[src/rtl/traffic_pkg.sv]
// -----------------------------------------------------------------------------
// traffic_pkg
// Shared definitions for the intersection controller slice:
//   - state_t      : controller phase (ALLRED, GREEN, YELLOW, FLASH)
//   - LAMP_*       : bit positions of the per-approach lamp bundle
//   - idx_width()  : width of the approach index, never less than 1
//   - params_ok()  : elaboration-time legality check of timing parameters
// -----------------------------------------------------------------------------
package traffic_pkg;

    typedef enum logic [1:0] {
        ALLRED = 2'd0,
        GREEN  = 2'd1,
        YELLOW = 2'd2,
        FLASH  = 2'd3
    } state_t;

    localparam int LAMP_RED    = 0;
    localparam int LAMP_YELLOW = 1;
    localparam int LAMP_GREEN  = 2;
    localparam int LAMP_WALK   = 3;
    localparam int LAMP_N      = 4;

    function automatic int idx_width(input int num_dir);
        return (num_dir <= 2) ? 1 : $clog2(num_dir);
    endfunction

    // Every terminal count (length-1) must fit in the shared phase timer.
    function automatic bit params_ok(input int num_dir, input int cnt_w,
                                     input int green_t, input int yellow_t,
                                     input int allred_t, input int ped_t,
                                     input int flash_h);
        int lim;
        lim = 1 << cnt_w;
        return (num_dir >= 2) && (num_dir <= 4) &&
               (green_t >= 1) && (yellow_t >= 1) && (allred_t >= 1) &&
               (ped_t >= 1) && (flash_h >= 1) &&
               (green_t + ped_t - 1 < lim) && (yellow_t - 1 < lim) &&
               (allred_t - 1 < lim) && (flash_h - 1 < lim);
    endfunction

endpackage

[src/rtl/traffic_intersection_ctrl_if.sv]
// -----------------------------------------------------------------------------
// traffic_intersection_ctrl_if
// Bundle between the timing/config side and the controller.
//   master : config side  - drives enable, flash_mode, ped_req; sees lamps
//   slave  : controller   - receives requests; drives red/yellow/green/walk
//                           and phase_idx
// -----------------------------------------------------------------------------
interface traffic_intersection_ctrl_if
    import traffic_pkg::*;
#(
    parameter int NUM_DIR = 4
);
    localparam int IDX_W = idx_width(NUM_DIR);

    logic               enable;
    logic               flash_mode;
    logic [NUM_DIR-1:0] ped_req;
    logic [NUM_DIR-1:0] red;
    logic [NUM_DIR-1:0] yellow;
    logic [NUM_DIR-1:0] green;
    logic [NUM_DIR-1:0] walk;
    logic [IDX_W-1:0]   phase_idx;

    modport master (
        output enable, flash_mode, ped_req,
        input  red, yellow, green, walk, phase_idx
    );

    modport slave (
        input  enable, flash_mode, ped_req,
        output red, yellow, green, walk, phase_idx
    );
endinterface

[src/rtl/traffic_phase_timer.sv]
// -----------------------------------------------------------------------------
// traffic_phase_timer
// Counts 0..last and wraps; done is high on the cycle cnt==last.
//   clk, rst_n : clock, asynchronous active-low reset
//   clear      : restart at 0 on the next cycle (forced phase change)
//   hold       : park the count at 0 and suppress done
//   last       : terminal count (phase length - 1)
//   cnt        : current count
//   done       : terminal-count pulse
// -----------------------------------------------------------------------------
module traffic_phase_timer #(
    parameter int CNT_W = 5
) (
    input  logic             clk,
    input  logic             rst_n,
    input  logic             clear,
    input  logic             hold,
    input  logic [CNT_W-1:0] last,
    output logic [CNT_W-1:0] cnt,
    output logic             done
);
    assign done = !hold && (cnt == last);

    always_ff @(posedge clk or negedge rst_n) begin
        if (!rst_n) begin
            cnt <= '0;
        end else if (clear || hold || done) begin
            cnt <= '0;
        end else begin
            cnt <= cnt + 1'b1;
        end
    end
endmodule

[src/rtl/traffic_intersection_ctrl.sv]
// -----------------------------------------------------------------------------
// traffic_intersection_ctrl
// Round-robin controller for NUM_DIR approaches with all-red clearance,
// latched pedestrian requests that extend green with a walk lamp, a
// flashing-yellow mode and an enable that parks the junction in all-red.
//   clk, rst_n : clock, asynchronous active-low reset
//   bus        : slave side of traffic_intersection_ctrl_if
//                in : enable, flash_mode, ped_req[NUM_DIR]
//                out: red/yellow/green/walk[NUM_DIR], phase_idx
// Lamps are a Moore decode of the registered state.
// -----------------------------------------------------------------------------
module traffic_intersection_ctrl
    import traffic_pkg::*;
#(
    parameter int NUM_DIR     = 4,
    parameter int CNT_W       = 5,
    parameter int GREEN_TIME  = 8,
    parameter int YELLOW_TIME = 3,
    parameter int ALLRED_TIME = 2,
    parameter int PED_TIME    = 4,
    parameter int FLASH_HALF  = 5
) (
    input  logic                         clk,
    input  logic                         rst_n,
    traffic_intersection_ctrl_if.slave   bus
);
    localparam int IDX_W = idx_width(NUM_DIR);
    localparam bit PARAMS_OK = params_ok(NUM_DIR, CNT_W, GREEN_TIME, YELLOW_TIME,
                                         ALLRED_TIME, PED_TIME, FLASH_HALF);

    generate
        if (!PARAMS_OK) begin : g_param_check
            $error("traffic_intersection_ctrl: illegal timing parameters");
        end
    endgenerate

    state_t             state_q, state_d;
    logic [IDX_W-1:0]   phase_q, phase_d;
    logic               ext_q, ext_d;        // current green carries a walk
    logic               toggle_q, toggle_d;  // flash lamp phase
    logic [NUM_DIR-1:0] latch_q, clr_mask;
    logic               tmr_clear, tmr_hold, tmr_done, walk_on;
    logic [CNT_W-1:0]   tmr_last, tmr_cnt;
    logic [LAMP_N-1:0]  lamp [NUM_DIR];
    logic [NUM_DIR-1:0] red_v, yellow_v, green_v, walk_v;

    // Parked in all-red: only when disabled and no flash request pending,
    // so a flash request still completes the clearance and enters FLASH.
    assign tmr_hold  = (state_q == ALLRED) && !bus.enable && !bus.flash_mode;
    assign tmr_clear = ((state_q == GREEN) && (bus.flash_mode || !bus.enable)) ||
                       ((state_q == FLASH) && !bus.flash_mode);

    always_comb begin
        tmr_last = CNT_W'(ALLRED_TIME - 1);
        case (state_q)
            GREEN:   tmr_last = ext_q ? CNT_W'(GREEN_TIME + PED_TIME - 1)
                                      : CNT_W'(GREEN_TIME - 1);
            YELLOW:  tmr_last = CNT_W'(YELLOW_TIME - 1);
            FLASH:   tmr_last = CNT_W'(FLASH_HALF - 1);
            default: tmr_last = CNT_W'(ALLRED_TIME - 1);
        endcase
    end

    traffic_phase_timer #(.CNT_W(CNT_W)) u_timer (
        .clk   (clk),
        .rst_n (rst_n),
        .clear (tmr_clear),
        .hold  (tmr_hold),
        .last  (tmr_last),
        .cnt   (tmr_cnt),
        .done  (tmr_done)
    );

    always_comb begin
        state_d  = state_q;
        phase_d  = phase_q;
        ext_d    = ext_q;
        toggle_d = toggle_q;
        clr_mask = '0;
        case (state_q)
            ALLRED: begin
                if (tmr_done) begin
                    if (bus.flash_mode) begin
                        state_d = FLASH;
                    end else begin
                        state_d           = GREEN;
                        ext_d             = latch_q[phase_q];
                        clr_mask[phase_q] = 1'b1;
                    end
                end
            end
            GREEN: begin
                if (tmr_clear || tmr_done) begin
                    state_d = YELLOW;
                end
            end
            YELLOW: begin
                if (tmr_done) begin
                    state_d = ALLRED;
                    phase_d = (phase_q == IDX_W'(NUM_DIR - 1)) ? '0 : phase_q + 1'b1;
                end
            end
            FLASH: begin
                if (!bus.flash_mode) begin
                    state_d  = ALLRED;
                    phase_d  = '0;
                    toggle_d = 1'b0;
                end else if (tmr_done) begin
                    toggle_d = ~toggle_q;
                end
            end
            default: state_d = ALLRED;
        endcase
    end

    always_ff @(posedge clk or negedge rst_n) begin
        if (!rst_n) begin
            state_q  <= ALLRED;
            phase_q  <= '0;
            ext_q    <= 1'b0;
            toggle_q <= 1'b0;
            latch_q  <= '0;
        end else begin
            state_q  <= state_d;
            phase_q  <= phase_d;
            ext_q    <= ext_d;
            toggle_q <= toggle_d;
            // Clear only the bit being served; a request arriving on the same
            // cycle re-arms it for that approach's next turn.
            latch_q  <= (latch_q & ~clr_mask) | bus.ped_req;
        end
    end

    // Walk covers the base green only; the PED_TIME tail is plain green.
    assign walk_on = ext_q && (tmr_cnt < CNT_W'(GREEN_TIME));

    always_comb begin
        for (int i = 0; i < NUM_DIR; i++) begin
            lamp[i] = '0;
            case (state_q)
                GREEN: begin
                    if (phase_q == IDX_W'(i)) begin
                        lamp[i][LAMP_GREEN] = 1'b1;
                        lamp[i][LAMP_WALK]  = walk_on;
                    end else begin
                        lamp[i][LAMP_RED] = 1'b1;
                    end
                end
                YELLOW: begin
                    if (phase_q == IDX_W'(i)) lamp[i][LAMP_YELLOW] = 1'b1;
                    else                      lamp[i][LAMP_RED]    = 1'b1;
                end
                FLASH:   lamp[i][LAMP_YELLOW] = toggle_q;
                default: lamp[i][LAMP_RED]    = 1'b1;
            endcase
        end
    end

    always_comb begin
        red_v    = '0;
        yellow_v = '0;
        green_v  = '0;
        walk_v   = '0;
        for (int i = 0; i < NUM_DIR; i++) begin
            red_v[i]    = lamp[i][LAMP_RED];
            yellow_v[i] = lamp[i][LAMP_YELLOW];
            green_v[i]  = lamp[i][LAMP_GREEN];
            walk_v[i]   = lamp[i][LAMP_WALK];
        end
    end

    assign bus.red       = red_v;
    assign bus.yellow    = yellow_v;
    assign bus.green     = green_v;
    assign bus.walk      = walk_v;
    assign bus.phase_idx = phase_q;
endmodule

[src/flat_wrapper.sv]
// flat-port wrapper written by rule: the top's interface ports become plain ports
module traffic_intersection_ctrl_flat import traffic_pkg::*;
#(
    parameter int NUM_DIR     = 4,
    parameter int CNT_W       = 5,
    parameter int GREEN_TIME  = 8,
    parameter int YELLOW_TIME = 3,
    parameter int ALLRED_TIME = 2,
    parameter int PED_TIME    = 4,
    parameter int FLASH_HALF  = 5
)
  (clk, rst_n, bus_enable, bus_flash_mode, bus_ped_req, bus_red, bus_yellow, bus_green, bus_walk, bus_phase_idx);
  traffic_intersection_ctrl_if #(.NUM_DIR(NUM_DIR)) bus_i ();
  input  logic clk;
  input  logic rst_n;
  input wire logic [$bits(bus_i.enable)-1:0] bus_enable;
  input wire logic [$bits(bus_i.flash_mode)-1:0] bus_flash_mode;
  input wire logic [$bits(bus_i.ped_req)-1:0] bus_ped_req;
  output wire logic [$bits(bus_i.red)-1:0] bus_red;
  output wire logic [$bits(bus_i.yellow)-1:0] bus_yellow;
  output wire logic [$bits(bus_i.green)-1:0] bus_green;
  output wire logic [$bits(bus_i.walk)-1:0] bus_walk;
  output wire logic [$bits(bus_i.phase_idx)-1:0] bus_phase_idx;
  assign bus_i.enable = bus_enable;
  assign bus_i.flash_mode = bus_flash_mode;
  assign bus_i.ped_req = bus_ped_req;
  assign bus_red = bus_i.red;
  assign bus_yellow = bus_i.yellow;
  assign bus_green = bus_i.green;
  assign bus_walk = bus_i.walk;
  assign bus_phase_idx = bus_i.phase_idx;
  traffic_intersection_ctrl #(.NUM_DIR(NUM_DIR), .CNT_W(CNT_W), .GREEN_TIME(GREEN_TIME), .YELLOW_TIME(YELLOW_TIME), .ALLRED_TIME(ALLRED_TIME), .PED_TIME(PED_TIME), .FLASH_HALF(FLASH_HALF)) u_core (.clk(clk), .rst_n(rst_n), .bus(bus_i));
endmodule
[config.mk]
export PLATFORM = asap7
export DESIGN_NAME = traffic_intersection_ctrl_flat
export DESIGN_NICKNAME = d
export VERILOG_FILES = /design/src/rtl/traffic_pkg.sv /design/src/rtl/traffic_intersection_ctrl_if.sv /design/src/rtl/traffic_phase_timer.sv /design/src/rtl/traffic_intersection_ctrl.sv /design/src/flat_wrapper.sv
export SDC_FILE = /design/constraint.sdc
export NUM_CORES = 1
export LEC_CHECK = 0
export ABC_AREA = 1
export ABC_CLOCK_PERIOD_IN_PS = 250
export BUFFER_PORTS_ARGS = -buffer_cell BUFx2_ASAP7_75t_R
export CAP_MARGIN = 20
export CORE_MARGIN = 1
export CORE_UTILIZATION = 38
export CORNER = BC
export CTS_CLUSTER_DIAMETER = 25
export DETAILED_ROUTE_END_ITERATION = 12
export GPL_ROUTABILITY_DRIVEN = 0
export MAX_ROUTING_LAYER = M5
export SYNTH_ARGS = -nofsm -noshare
export SYNTH_HDL_FRONTEND = slang
export SYNTH_HIERARCHICAL = 1
export SYNTH_MINIMUM_KEEP_SIZE = 0
export SYNTH_SLANG_ARGS = --single-unit
export TNS_END_PERCENT = 100
[constraint.sdc]
# times in ps, capacitances in fF
create_clock -name clk -period 250 [get_ports clk]
set_clock_uncertainty 5 [all_clocks]
set_input_delay 50 -clock clk [delete_from_list [all_inputs] [get_ports clk]]
set_output_delay 50 -clock clk [all_outputs]
set_load 2 [all_outputs]
After elaboration in Yosys (flattened, before gate mapping) --
Cells that the tools add are included.
Cells by class: equal/unequal tests 12, $add $sub $neg 2, $lt $le $gt $ge 3, multiplexer cells 45, bitwise logic cells 5, reductions and logical operators 23
Operator list (count):
- $mux W2 | 15
- $mux W4 | 4
- $pmux W1 S2 | 8
- $pmux W5 S3 | 1
- $mux W1 | 12
- $eq A2 B2 Y1 const B | 4
- $pmux W2 S4 | 1
- $logic_and A1 B1 Y1 | 7
- $ne A2 B1 Y1 const B | 3
- $reduce_and A3 Y1 | 2
- $add A5 B1 Y5 const B | 1
- $eq A5 B5 Y1 | 1
- $logic_or A1 B1 Y1 | 5
- $lt A5 B4 Y1 const B | 1
- $mux W5 | 1
- $and A4 B4 Y4 | 1
- $eq A2 B1 Y1 const B | 2
- $logic_not A2 Y1 | 2
- $ne A2 B2 Y1 const B | 2
- $not A4 Y4 | 1
- $or A4 B4 Y4 | 1
- $pmux W2 S2 | 1
- $reduce_and A4 Y1 | 1
- $logic_not A1 Y1 | 3
- 9 further kinds | 10
Storage, ports and cells: bits of input ports 8, logic and storage cells 96, flip-flop bits (word level) 15

Longest topological paths before layout --
Gate-level depths: netlist of run 1.
word-level depth 10, mapped depth 13, gate-level depth less buffers 11

By module --
The synthesis of run 1 kept the hierarchy.
By module, submodules not included:
- traffic_intersection_ctrl | instances 1, area each 13.953 um^2, sequential area each 3.791 um^2, cells each 114
- traffic_phase_timer | instances 1, area each 5.278 um^2, sequential area each 1.895 um^2, cells each 37

Worst setup path after synthesis of run 1 --
OpenSTA, ideal clock, no wires.
path type register -> register, from register u_core.state_q[1], to register u_core.latch_q[3], arrival 234.9 ps, cell stages (with the launch flop) 13, library setup time 15.3 ps, required time 229.7 ps, buffers on the path 2, path slack -5.2 ps, cells stage by stage DFFASRHQNx1 -> BUFx12f -> NAND2x1 -> INVx1 -> AND3x1 -> AOI21x1 -> NAND2x2 -> NOR2x1 -> BUFx2 -> NAND2x1 -> OR2x6 -> NOR2x1 -> OAI21x1
On the way: longest elaborated chain between the ends 10, elaborated cells between the ends (all ways) 15, those cells by class eq/ne (4); mux (3); bitwise (3); reduce/logical (5)
Ends and longest elaborated chain:
- from (decl) | line traffic_intersection_ctrl.sv:37 | state_t state_q, state_d;
- from (signal assigned) | line traffic_intersection_ctrl.sv:124 | state_q <= state_d;
- $logic_not A2 Y1 | line traffic_intersection_ctrl.sv:49 | assign tmr_hold = (state_q == ALLRED) && !bus.enable && !bus.flash_mode;
- $logic_and A1 B1 Y1 (2 in a row) | line traffic_intersection_ctrl.sv:49
- via u_core.tmr_hold | line traffic_intersection_ctrl.sv:42 | logic tmr_clear, tmr_hold, tmr_done, walk_on;
- $logic_not A1 Y1 | line traffic_phase_timer.sv:22 | assign done = !hold && (cnt == last);
- $logic_and A1 B1 Y1 | line traffic_phase_timer.sv:22
- via u_core.tmr_done | line traffic_intersection_ctrl.sv:42
- $mux W4 | line traffic_intersection_ctrl.sv:82 | if (tmr_done) begin
- $mux W4 | line traffic_intersection_ctrl.sv:80 | case (state_q)
- $not A4 Y4 | line traffic_intersection_ctrl.sv:130 | latch_q <= (latch_q & ~clr_mask) | bus.ped_req;
- $and A4 B4 Y4 | line traffic_intersection_ctrl.sv:130
- $or A4 B4 Y4 | line traffic_intersection_ctrl.sv:130
- to (signal assigned) | line traffic_intersection_ctrl.sv:130
- to (decl) | line traffic_intersection_ctrl.sv:41 | logic [NUM_DIR-1:0] latch_q, clr_mask;
The timed path passes the listed nets, and every way through them passes these cells. A chain may end at the register's enable or synchronous reset.

Final worst setup path of run 1 --
from register u_core.phase_q[1], in the netlist u_core/bus.phase_idx[1], to output bus_green[0]
On the way: longest elaborated chain between the ends 3
Ends and longest elaborated chain:
- from (decl) | line traffic_intersection_ctrl.sv:38 | logic [IDX_W-1:0] phase_q, phase_d;
- from (signal assigned) | line traffic_intersection_ctrl.sv:125 | phase_q <= phase_d;
- $logic_not A2 Y1 | line traffic_intersection_ctrl.sv:142 | if (phase_q == IDX_W'(i)) begin
- $mux W2 | line traffic_intersection_ctrl.sv:142
- $mux W2 | line traffic_intersection_ctrl.sv:140 | case (state_q)
- to (decl) | line flat_wrapper.sv:21 | output wire logic [$bits(bus_i.green)-1:0] bus_green;
Every way passes these cells.

==> metrics.txt, run 1 <==
io pins=26; Critical Path AT=184 ps; CTS tree=built; FF-to-FF setup slack=15 ps; FMAX=4181 MHz; Placed Cells=244; worst hold-check path type=input pin to asynchronous set/reset pin; die extent in x=9.105 um; Die H=9.105 um; nature of the critical path endpoint=output pin; Levels on crit path=4; TritonCTS buffer count=3; Routed WL=356 um; largest net degree at the start of global routing=16; setup_tns=0 ps; Routed WL per cell=1.424 um; Nets=207; Worst IR Drop VDD=0.005469 V; Clock Path Buffers=2; maxcap violations=0; H-tree depth=1; M2 wire length=150 um; outcome=finished, final reports clean; Final ANT Viol Nets=0; most common cell after layout, fill and taps aside=BUFx2; n_diodes=0; Num Clock Sinks=15; Starting Density=38.64%; Critical Path Max Stage Delay=71 ps; crit path to=bus_green[0]; Rel. slew slack=78.31%; crit path from=u_core/bus.phase_idx[1]; most frequent cells in the layout=BUFx2, INVx1, NOR2x1, DFFASRHQNx1, TIEHIx1; core footprint=49.66 um^2; CP delay by family, top=flip-flops; mapped cell area=19.19 um^2; min setup slack post-route=10.81 ps; Detail Placement HPWL=292.9 um; Final Max Tran Viols=0; Detailed Route Iter0 Violations=28; worst hold margin=15.36 ps; final setup fails=0; RR Endpoint=u_core/bus.phase_idx[1]; vias in the first global route=1300; Worst-path clk slew=21 ps; RSZ-0062 raised after global routing=no; final hold violations=0; Layout area overhead=23.94%; Crit Path Class=flop to output pin; share of cells above drive strength 1=39.39%; Congestion Overflow GR=0; Multi-input gate area=11.01 um^2; CP Cell Sequence=NAND2x1 > INVx1 > AND2x2 > BUFx2; GRT Total Usage=7.441%; Worst EP required=195 ps; cell count after synthesis=150; residual DRC count=0; TritonRoute pass-1 iters=2; actual slew at the worst max-slew pin=69.41 ps; die area=82.90 um^2; startpoint types=flop; vias per cell=5.312; Root Driver=BUFx2; worst r2r src=u_core/state_q[0]; port bufs=25; slowest CP cell=DFFASRHQNx1; worst r2r path cells=12; Pwr Density=35950 nW/um^2; first-pass GRT wire length=583 um; Clock Latency Late Sink=32 ps; Buf+Inv Stages, Crit Path=2; Via Count=1328; hold_buf cts=0; CP max FO=6; Reg area=5.686 um^2; Leak=13.63 nW; period utilization=95.68%; worst slack at placement=10.69 ps; final cell count without fillers=250; layout filler cell count=284; average size of a mapped cell=0.1279 um^2; M4 wire length=21 um; YS warnings=34; M3 WL=164 um; Placement Rows=26; Final Critical Period=239.2 ps
-- layout make-up --
cell class | instances | share of cell area, %
Multi-Input combinational cell | 98 | 46.29
Sequential cell | 15 | 23.91
Timing Repair Buffer | 36 | 12.45
Inverter | 29 | 6.806
Tap cell | 52 | 6.376
Tie cell | 16 | 2.943
Clock buffer | 4 | 1.226
-- flip-flops by register name, summed over array words and instances, names as in the netlist --
signal and count:
u_core/bus.phase_idx 2, u_core/ext_q 1, u_core/latch_q 4, u_core/state_q 2, u_core/toggle_q 1, u_core/u_timer/cnt 5
-- power by group --
part           internal, mW  total, mW  switching (mW)
Clock                0.0214     0.0519          0.0305
Sequential            0.126      0.162          0.0360
Combinational         0.281      0.641           0.360
Total                 0.429      0.855           0.426
-- metal layers --
| layer | GRT usage (%) | vias up | part of all wire, % |
|---|---|---|---|
| M1 | - | 539 | - |
| M5 | 2.309 | 0 | 5.6 |
| M7 | - | - | 0 |
| M3 | 10.91 | 62 | 46 |
| M4 | 1.336 | 20 | 5.9 |
| M6 | - | 0 | 0 |
| M2 | 13.37 | 707 | 42 |
-- worst register-to-register path, stage delays in order, from the launching register on --
cell and delay, ps:
DFFASRHQNx1 45, BUFx6f 21, INVx8 11, AND3x1 21, XNOR2x2 28, NOR2x2 9, NAND2x2 9, NOR2x2 15
BUFx3 18, NAND2x2 8, NAND2x2 14, NOR2x2 9, AOI21x1 10
-- what timing repair did --
| action | CTS | global route |
|---|---|---|
| setup buffers | 0 | 2 |
| gates resized for setup | 0 | 1 |
| endpoints found under the setup margin | 0 | 3 |
| endpoints found under the hold margin | 0 | 0 |
-- stage by stage --
| step | instance area (um^2) | power, mW | utilization (%) |
|---|---|---|---|
| final | 23.78 | 0.8550 | 47.89 |
| after global routing | 23.78 | 0.8872 | 47.89 |
| after CTS | 23.49 | 0.8435 | 47.30 |
| after detailed placement | 23.20 | 0.7916 | 46.71 |
| after global placement | 23.20 | 0.7851 | 46.71 |
| after floorplan | 19.83 | 0.7005 | - |
-- worst min-delay path by stage --
stage                            from                      end
global route                    rst_n          u_core/toggle_q
floorplan                       rst_n  u_core/bus.phase_idx[0]
CTS                             rst_n  u_core/bus.phase_idx[0]
detailed placement  u_core/latch_q[3]        u_core/latch_q[3]
global placement    u_core/latch_q[3]        u_core/latch_q[3]
finish                          rst_n  u_core/bus.phase_idx[0]
Note: power is estimated with default switching activity, not from simulation.
==> run 2, diff against run 1 <==
--- a/config.mk
+++ b/config.mk
@@ -6,7 +6,7 @@
 export NUM_CORES = 1
 export LEC_CHECK = 0
 export ABC_AREA = 1
-export ABC_CLOCK_PERIOD_IN_PS = 250
+export ABC_CLOCK_PERIOD_IN_PS = 220
 export BUFFER_PORTS_ARGS = -buffer_cell BUFx2_ASAP7_75t_R
 export CAP_MARGIN = 20
 export CORE_MARGIN = 1
==> constraint.sdc (replaced) <==
# times in ps, capacitances in fF
create_clock -name clk -period 220 [get_ports clk]
set_clock_uncertainty 5 [all_clocks]
set_input_delay 44 -clock clk [delete_from_list [all_inputs] [get_ports clk]]
set_output_delay 44 -clock clk [all_outputs]
set_load 2 [all_outputs]
==> run 2 against run 1 <==
- the flow now finishes with violations (negative setup slack)
- combinational power rose by 39%
- total power up 34%
- wire length up 4.8%
- worst setup slack got worse by 20 ps
- first-iteration DRC count shrank 39%
- register-to-register slack worse by 24 ps
- sequential power is 7% higher
- via count is 7.5% higher
- design area increased by 13%
- highest routed layer unchanged
==> metrics.txt, run 2 (synthesis gave the netlist of run 1 again) <==
outcome=complete, but fails checks; failing checks=negative setup slack; FMAX=4372 MHz; Num Clock Sinks=15; Root Driver=BUFx2; M2 Use GR=13.32%; TritonRoute pass-1 iters=3; residual DRC count=0; Final ANT Viol Nets=0; Internal=0.6221 mW; worst hold margin=8.100 ps; final hold violations=0; Crit Path Class=flop to flop; Largest register FFs=5; Critical Path AT=243 ps; global routing's busiest layer=M2; Logic pwr share=77.4%; H-tree depth=1; FF-to-FF setup slack=-9 ps; Pwr Density=42770 nW/um^2; worst r2r src=u_core/state_q[0]; Detail Placement HPWL=295.8 um; Layout area overhead=39.82%; Clock Path Buffers=2; Placement Rows=26; worst r2r path cells=12; placed inst area=24.10 um^2; vias in the first global route=1369; Nets=225; Worst EP required=235 ps; Reg area=5.686 um^2; Clock Latency Late Sink=33 ps; io pins=26; Worst IR Drop VDD=0.007759 V; most common cell after layout, fill and taps aside=BUFx3; share of cells above drive strength 1=45.83%; port bufs=25; die area=82.90 um^2; Multi-input gate area=11.59 um^2; final setup fails=16; CTS tree=built; most frequent cells in the layout=BUFx3, BUFx2, INVx1, DFFASRHQNx1, TIEHIx1; TritonCTS buffer count=3; Detailed Route Iter0 Violations=17; startpoint types=flop; layout filler cell count=267; RSZ-0062 raised after global routing=yes; Via Count=1427; crit path from=u_core/state_q[0]; Largest regs=u_core/u_timer/cnt x5, u_core/latch_q x4; hold_buf cts=0; period utilization=104.0%; M3 Usage GRT=11.67%; actual slew at the worst max-slew pin=51.43 ps; clock power share=7.5%; worst hold-check path type=input pin to asynchronous set/reset pin; core footprint=49.66 um^2; Die H=9.105 um; Final Critical Period=228.7 ps; maxcap violations=0; first-pass GRT wire length=620 um; Routed WL per cell=1.392 um; Starting Density=38.64%; n_diodes=0; Leak=17.13 nW; Routed WL=373 um; min setup slack post-route=-8.723 ps; Final Max Tran Viols=0; vias per cell=5.325; Rel. slew slack=83.93%; Largest Register=u_core/u_timer/cnt; Switch Pwr=0.5253 mW; GRT Total Usage=7.818%; nature of the critical path endpoint=flop; design area=26.83 um^2; Congestion Overflow GR=0; die extent in x=9.105 um; sequential group share of total power=15.1%; GRT M4 Usage=1.233%; switching fraction of total power=45.78%; CP max FO=5; largest net degree at the start of global routing=16; Worst-path clk slew=23 ps
[run 2: timing repair]
action	4_1_cts	5_1_grt
pin swaps	8	5
endpoints found under the setup margin	21	24
resized for setup	21	10
gates cloned	0	0
setup buffers	5	7
[run 2: final timing paths]
kind,to
setup / recovery,u_core/bus.phase_idx[1]
hold / removal,u_core/u_timer/cnt[0]
setup reg to reg,u_core/bus.phase_idx[1]
hold reg to reg,u_core/latch_q[3]
max in group asynchronous,u_core/latch_q[3]
min in group clk,u_core/latch_q[2]
[run 2: per-layer routing]
metal | share of wire (%) | wire, um
M3 | 50 | 188
M4 | 4.6 | 17
M5 | 6.2 | 23
M7 | 0 | 0
M6 | 0 | 0
M2 | 39 | 144
[run 2: power groups by stage]
stage                     combinational, mW  clock [mW]  sequential, mW
after floorplan                       0.626           0           0.181
after global placement                0.745           0           0.186
after detailed placement              0.751           0           0.187
after CTS                             0.824      0.0872           0.173
after global routing                  0.922      0.0895           0.175
final                                 0.888      0.0861           0.173
[run 2: final cells by class]
cell class / count / area share, %
clock buffer: 4 / 1.685
inverter: 29 / 6.196
multi-input combinational: 98 / 43.21
sequential: 15 / 21.20
tap: 52 / 5.652
tie: 16 / 2.609
timing repair buffer: 54 / 19.46
[run 2: critical path: stages (launching register included)]
cell	delay, ps
DFFASRHQNx1	45
BUFx6f	20
INVx8	7
AND3x1	18
XNOR2x2	23
NOR2x2	8
NAND2x2	12
NOR2x2	16
BUFx6f	17
NAND2x2	9
NAND2x2	10
BUFx6f	14
AOI21x1	8
[run 2: per-stage QoR]
stage	total power, mW	TNS (ps)	worst slack, ps	utilization (%)	cells
finish	1.147	-59.58	-8.723	54.02	268
global route	1.187	-177.5	-15.87	54.02	268
CTS	1.085	-59.19	-8.786	52.11	261
detailed placement	0.9376	-84.90	-15.45	48.53	252
global placement	0.9311	-65.27	-11.92	48.53	252
floorplan	0.8070	-138.6	-22.04	-	163
==> run 3, diff against run 2 <==
--- a/config.mk
+++ b/config.mk
@@ -6,7 +6,7 @@
 export NUM_CORES = 1
 export LEC_CHECK = 0
 export ABC_AREA = 1
-export ABC_CLOCK_PERIOD_IN_PS = 220
+export ABC_CLOCK_PERIOD_IN_PS = 224
 export BUFFER_PORTS_ARGS = -buffer_cell BUFx2_ASAP7_75t_R
 export CAP_MARGIN = 20
 export CORE_MARGIN = 1
==> constraint.sdc (replaced) <==
# times in ps, capacitances in fF
create_clock -name clk -period 224 [get_ports clk]
set_clock_uncertainty 5 [all_clocks]
set_input_delay 44.8 -clock clk [delete_from_list [all_inputs] [get_ports clk]]
set_output_delay 44.8 -clock clk [all_outputs]
set_load 2 [all_outputs]
==> run 3 against run 2 <==
- the flow still finishes with violations (negative setup slack)
- sequential cell count unchanged
- final cell count down 1.9%
- clock-buffer cell count unchanged
- combinational power down 6.6%
- critical path type unchanged
- largest cell class unchanged
==> metrics.txt, run 3 (synthesis gave the netlist of run 1 again) <==
outcome=complete, but fails checks; failing checks=negative setup slack; Layout area overhead=35.26%; Root Driver=BUFx2; port bufs=25; worst r2r path cells=12; CP Cell Sequence=BUFx6f > INVx8 > AND3x1 > XNOR2x2 > NOR2x2 > NAND2x2 > NOR2x2 > BUFx6f > NAND2x2 > NAND2x2 > NOR2x2 > AOI21x1; Critical Path Max Stage Delay=45 ps; Largest Register=u_core/u_timer/cnt; Crit Path Class=flop to flop; Routed WL per cell=1.395 um; RSZ-0062 raised after global routing=yes; most common cell after layout, fill and taps aside=BUFx2; Worst-path clk slew=21 ps; core footprint=49.66 um^2; FF-to-FF setup slack=-3 ps; final hold violations=0; Die H=9.105 um; Worst EP required=239 ps; Detail Placement HPWL=305.5 um; most frequent cells in the layout=BUFx2, INVx1, BUFx3, DFFASRHQNx1, TIEHIx1; Pwr Density=40780 nW/um^2; Via Count=1404; first-pass GRT wire length=620 um; share of cells above drive strength 1=45.02%; Num Clock Sinks=15; Largest regs=u_core/u_timer/cnt x5, u_core/latch_q x4; GRT Total Usage=7.972%; Detailed Route Iter0 Violations=15; Final Max Tran Viols=0; io pins=26; CP max FO=5; final setup fails=5; Worst IR Drop VDD=0.006470 V; FMAX=4411 MHz; largest net degree at the start of global routing=16; Final ANT Viol Nets=0; Largest register FFs=5; TritonCTS buffer count=3; residual DRC count=0; Leak=16.02 nW; TritonRoute pass-1 iters=2; RR Endpoint=u_core/bus.phase_idx[1]; Clock Latency Late Sink=32 ps; worst hold margin=10.51 ps; min setup slack post-route=-2.721 ps; vias per cell=5.338; placed inst area=24.01 um^2; Routed WL=367 um; Placed Cells=251; Placement Rows=26; startpoint types=flop; period utilization=101.2%; Final Critical Period=226.7 ps; Congestion Overflow GR=0; die extent in x=9.105 um; H-tree depth=1; hold_buf cts=0; Critical Path AT=241 ps; Clock Path Buffers=2; Power Total=1.058 mW; final cell count without fillers=263; setup_tns=-5.718 ps; n_diodes=0; Starting Density=38.64%; maxcap violations=0; die area=82.90 um^2; actual slew at the worst max-slew pin=53.62 ps; CTS tree=built; design area=25.95 um^2; vias in the first global route=1402; Nets=220; slowest CP cell=DFFASRHQNx1; Rel. slew slack=83.24%; nature of the critical path endpoint=flop; worst r2r src=u_core/state_q[0]; worst hold-check path type=input pin to asynchronous set/reset pin
==> run 3: final cells by class <==
class	count	area (um^2)
fill	282	23.71
timing repair buffer	49	4.564
clock buffer	4	0.2916
inverter	29	1.662
multi-input combinational	98	11.53
tie	16	0.6998
sequential	15	5.686
tap	52	1.516
==> run 3: per-stage QoR <==
stage | util (%) | setup slack [ps]
2_1_floorplan | - | -18.04
3_3_place_gp | 48.36 | -11.67
3_5_place_dp | 48.36 | -12.98
4_1_cts | 50.62 | -3.016
5_1_grt | 52.26 | -8.684
6_report | 52.26 | -2.721
==> run 3: worst max path at each step <==
stage / from / cells past startpoint / end / slack, ps
after floorplan: u_core/state_q[1] / 12 / u_core/ext_q / -18
after global placement: u_core/state_q[0] / 12 / u_core/bus.phase_idx[1] / -12
after detailed placement: u_core/state_q[0] / 12 / u_core/bus.phase_idx[1] / -13
after CTS: u_core/state_q[0] / 12 / u_core/bus.phase_idx[1] / -3
after global routing: u_core/state_q[0] / 12 / u_core/bus.phase_idx[1] / -9
final: u_core/state_q[0] / 12 / u_core/bus.phase_idx[1] / -3
==> run 3: report_power, final <==
part / internal (mW) / switching, mW / total, mW
registers: 0.141 / 0.0303 / 0.171
logic: 0.388 / 0.441 / 0.829
clock network: 0.0239 / 0.0338 / 0.0577
==> run 3: critical path: cells and delay by family, from the launching register on <==
kind            cells  cell delay, ps
flops               1              45
buf+inv             3              43
compound gates      1               9
xor+xnor            1              28
simple gates        7              82
==> run 3: layer usage <==
metal	global-route usage (%)	wire, um
M6	-	0
M7	-	0
M4	1.285	15
M3	12.34	187
M5	3.008	21
M2	13.23	143
==> run 3: what timing repair did <==
action,CTS,global route
pin swaps,6,6
endpoints found under the setup margin,20,20
setup buffers,6,2
gates resized for setup,4,18
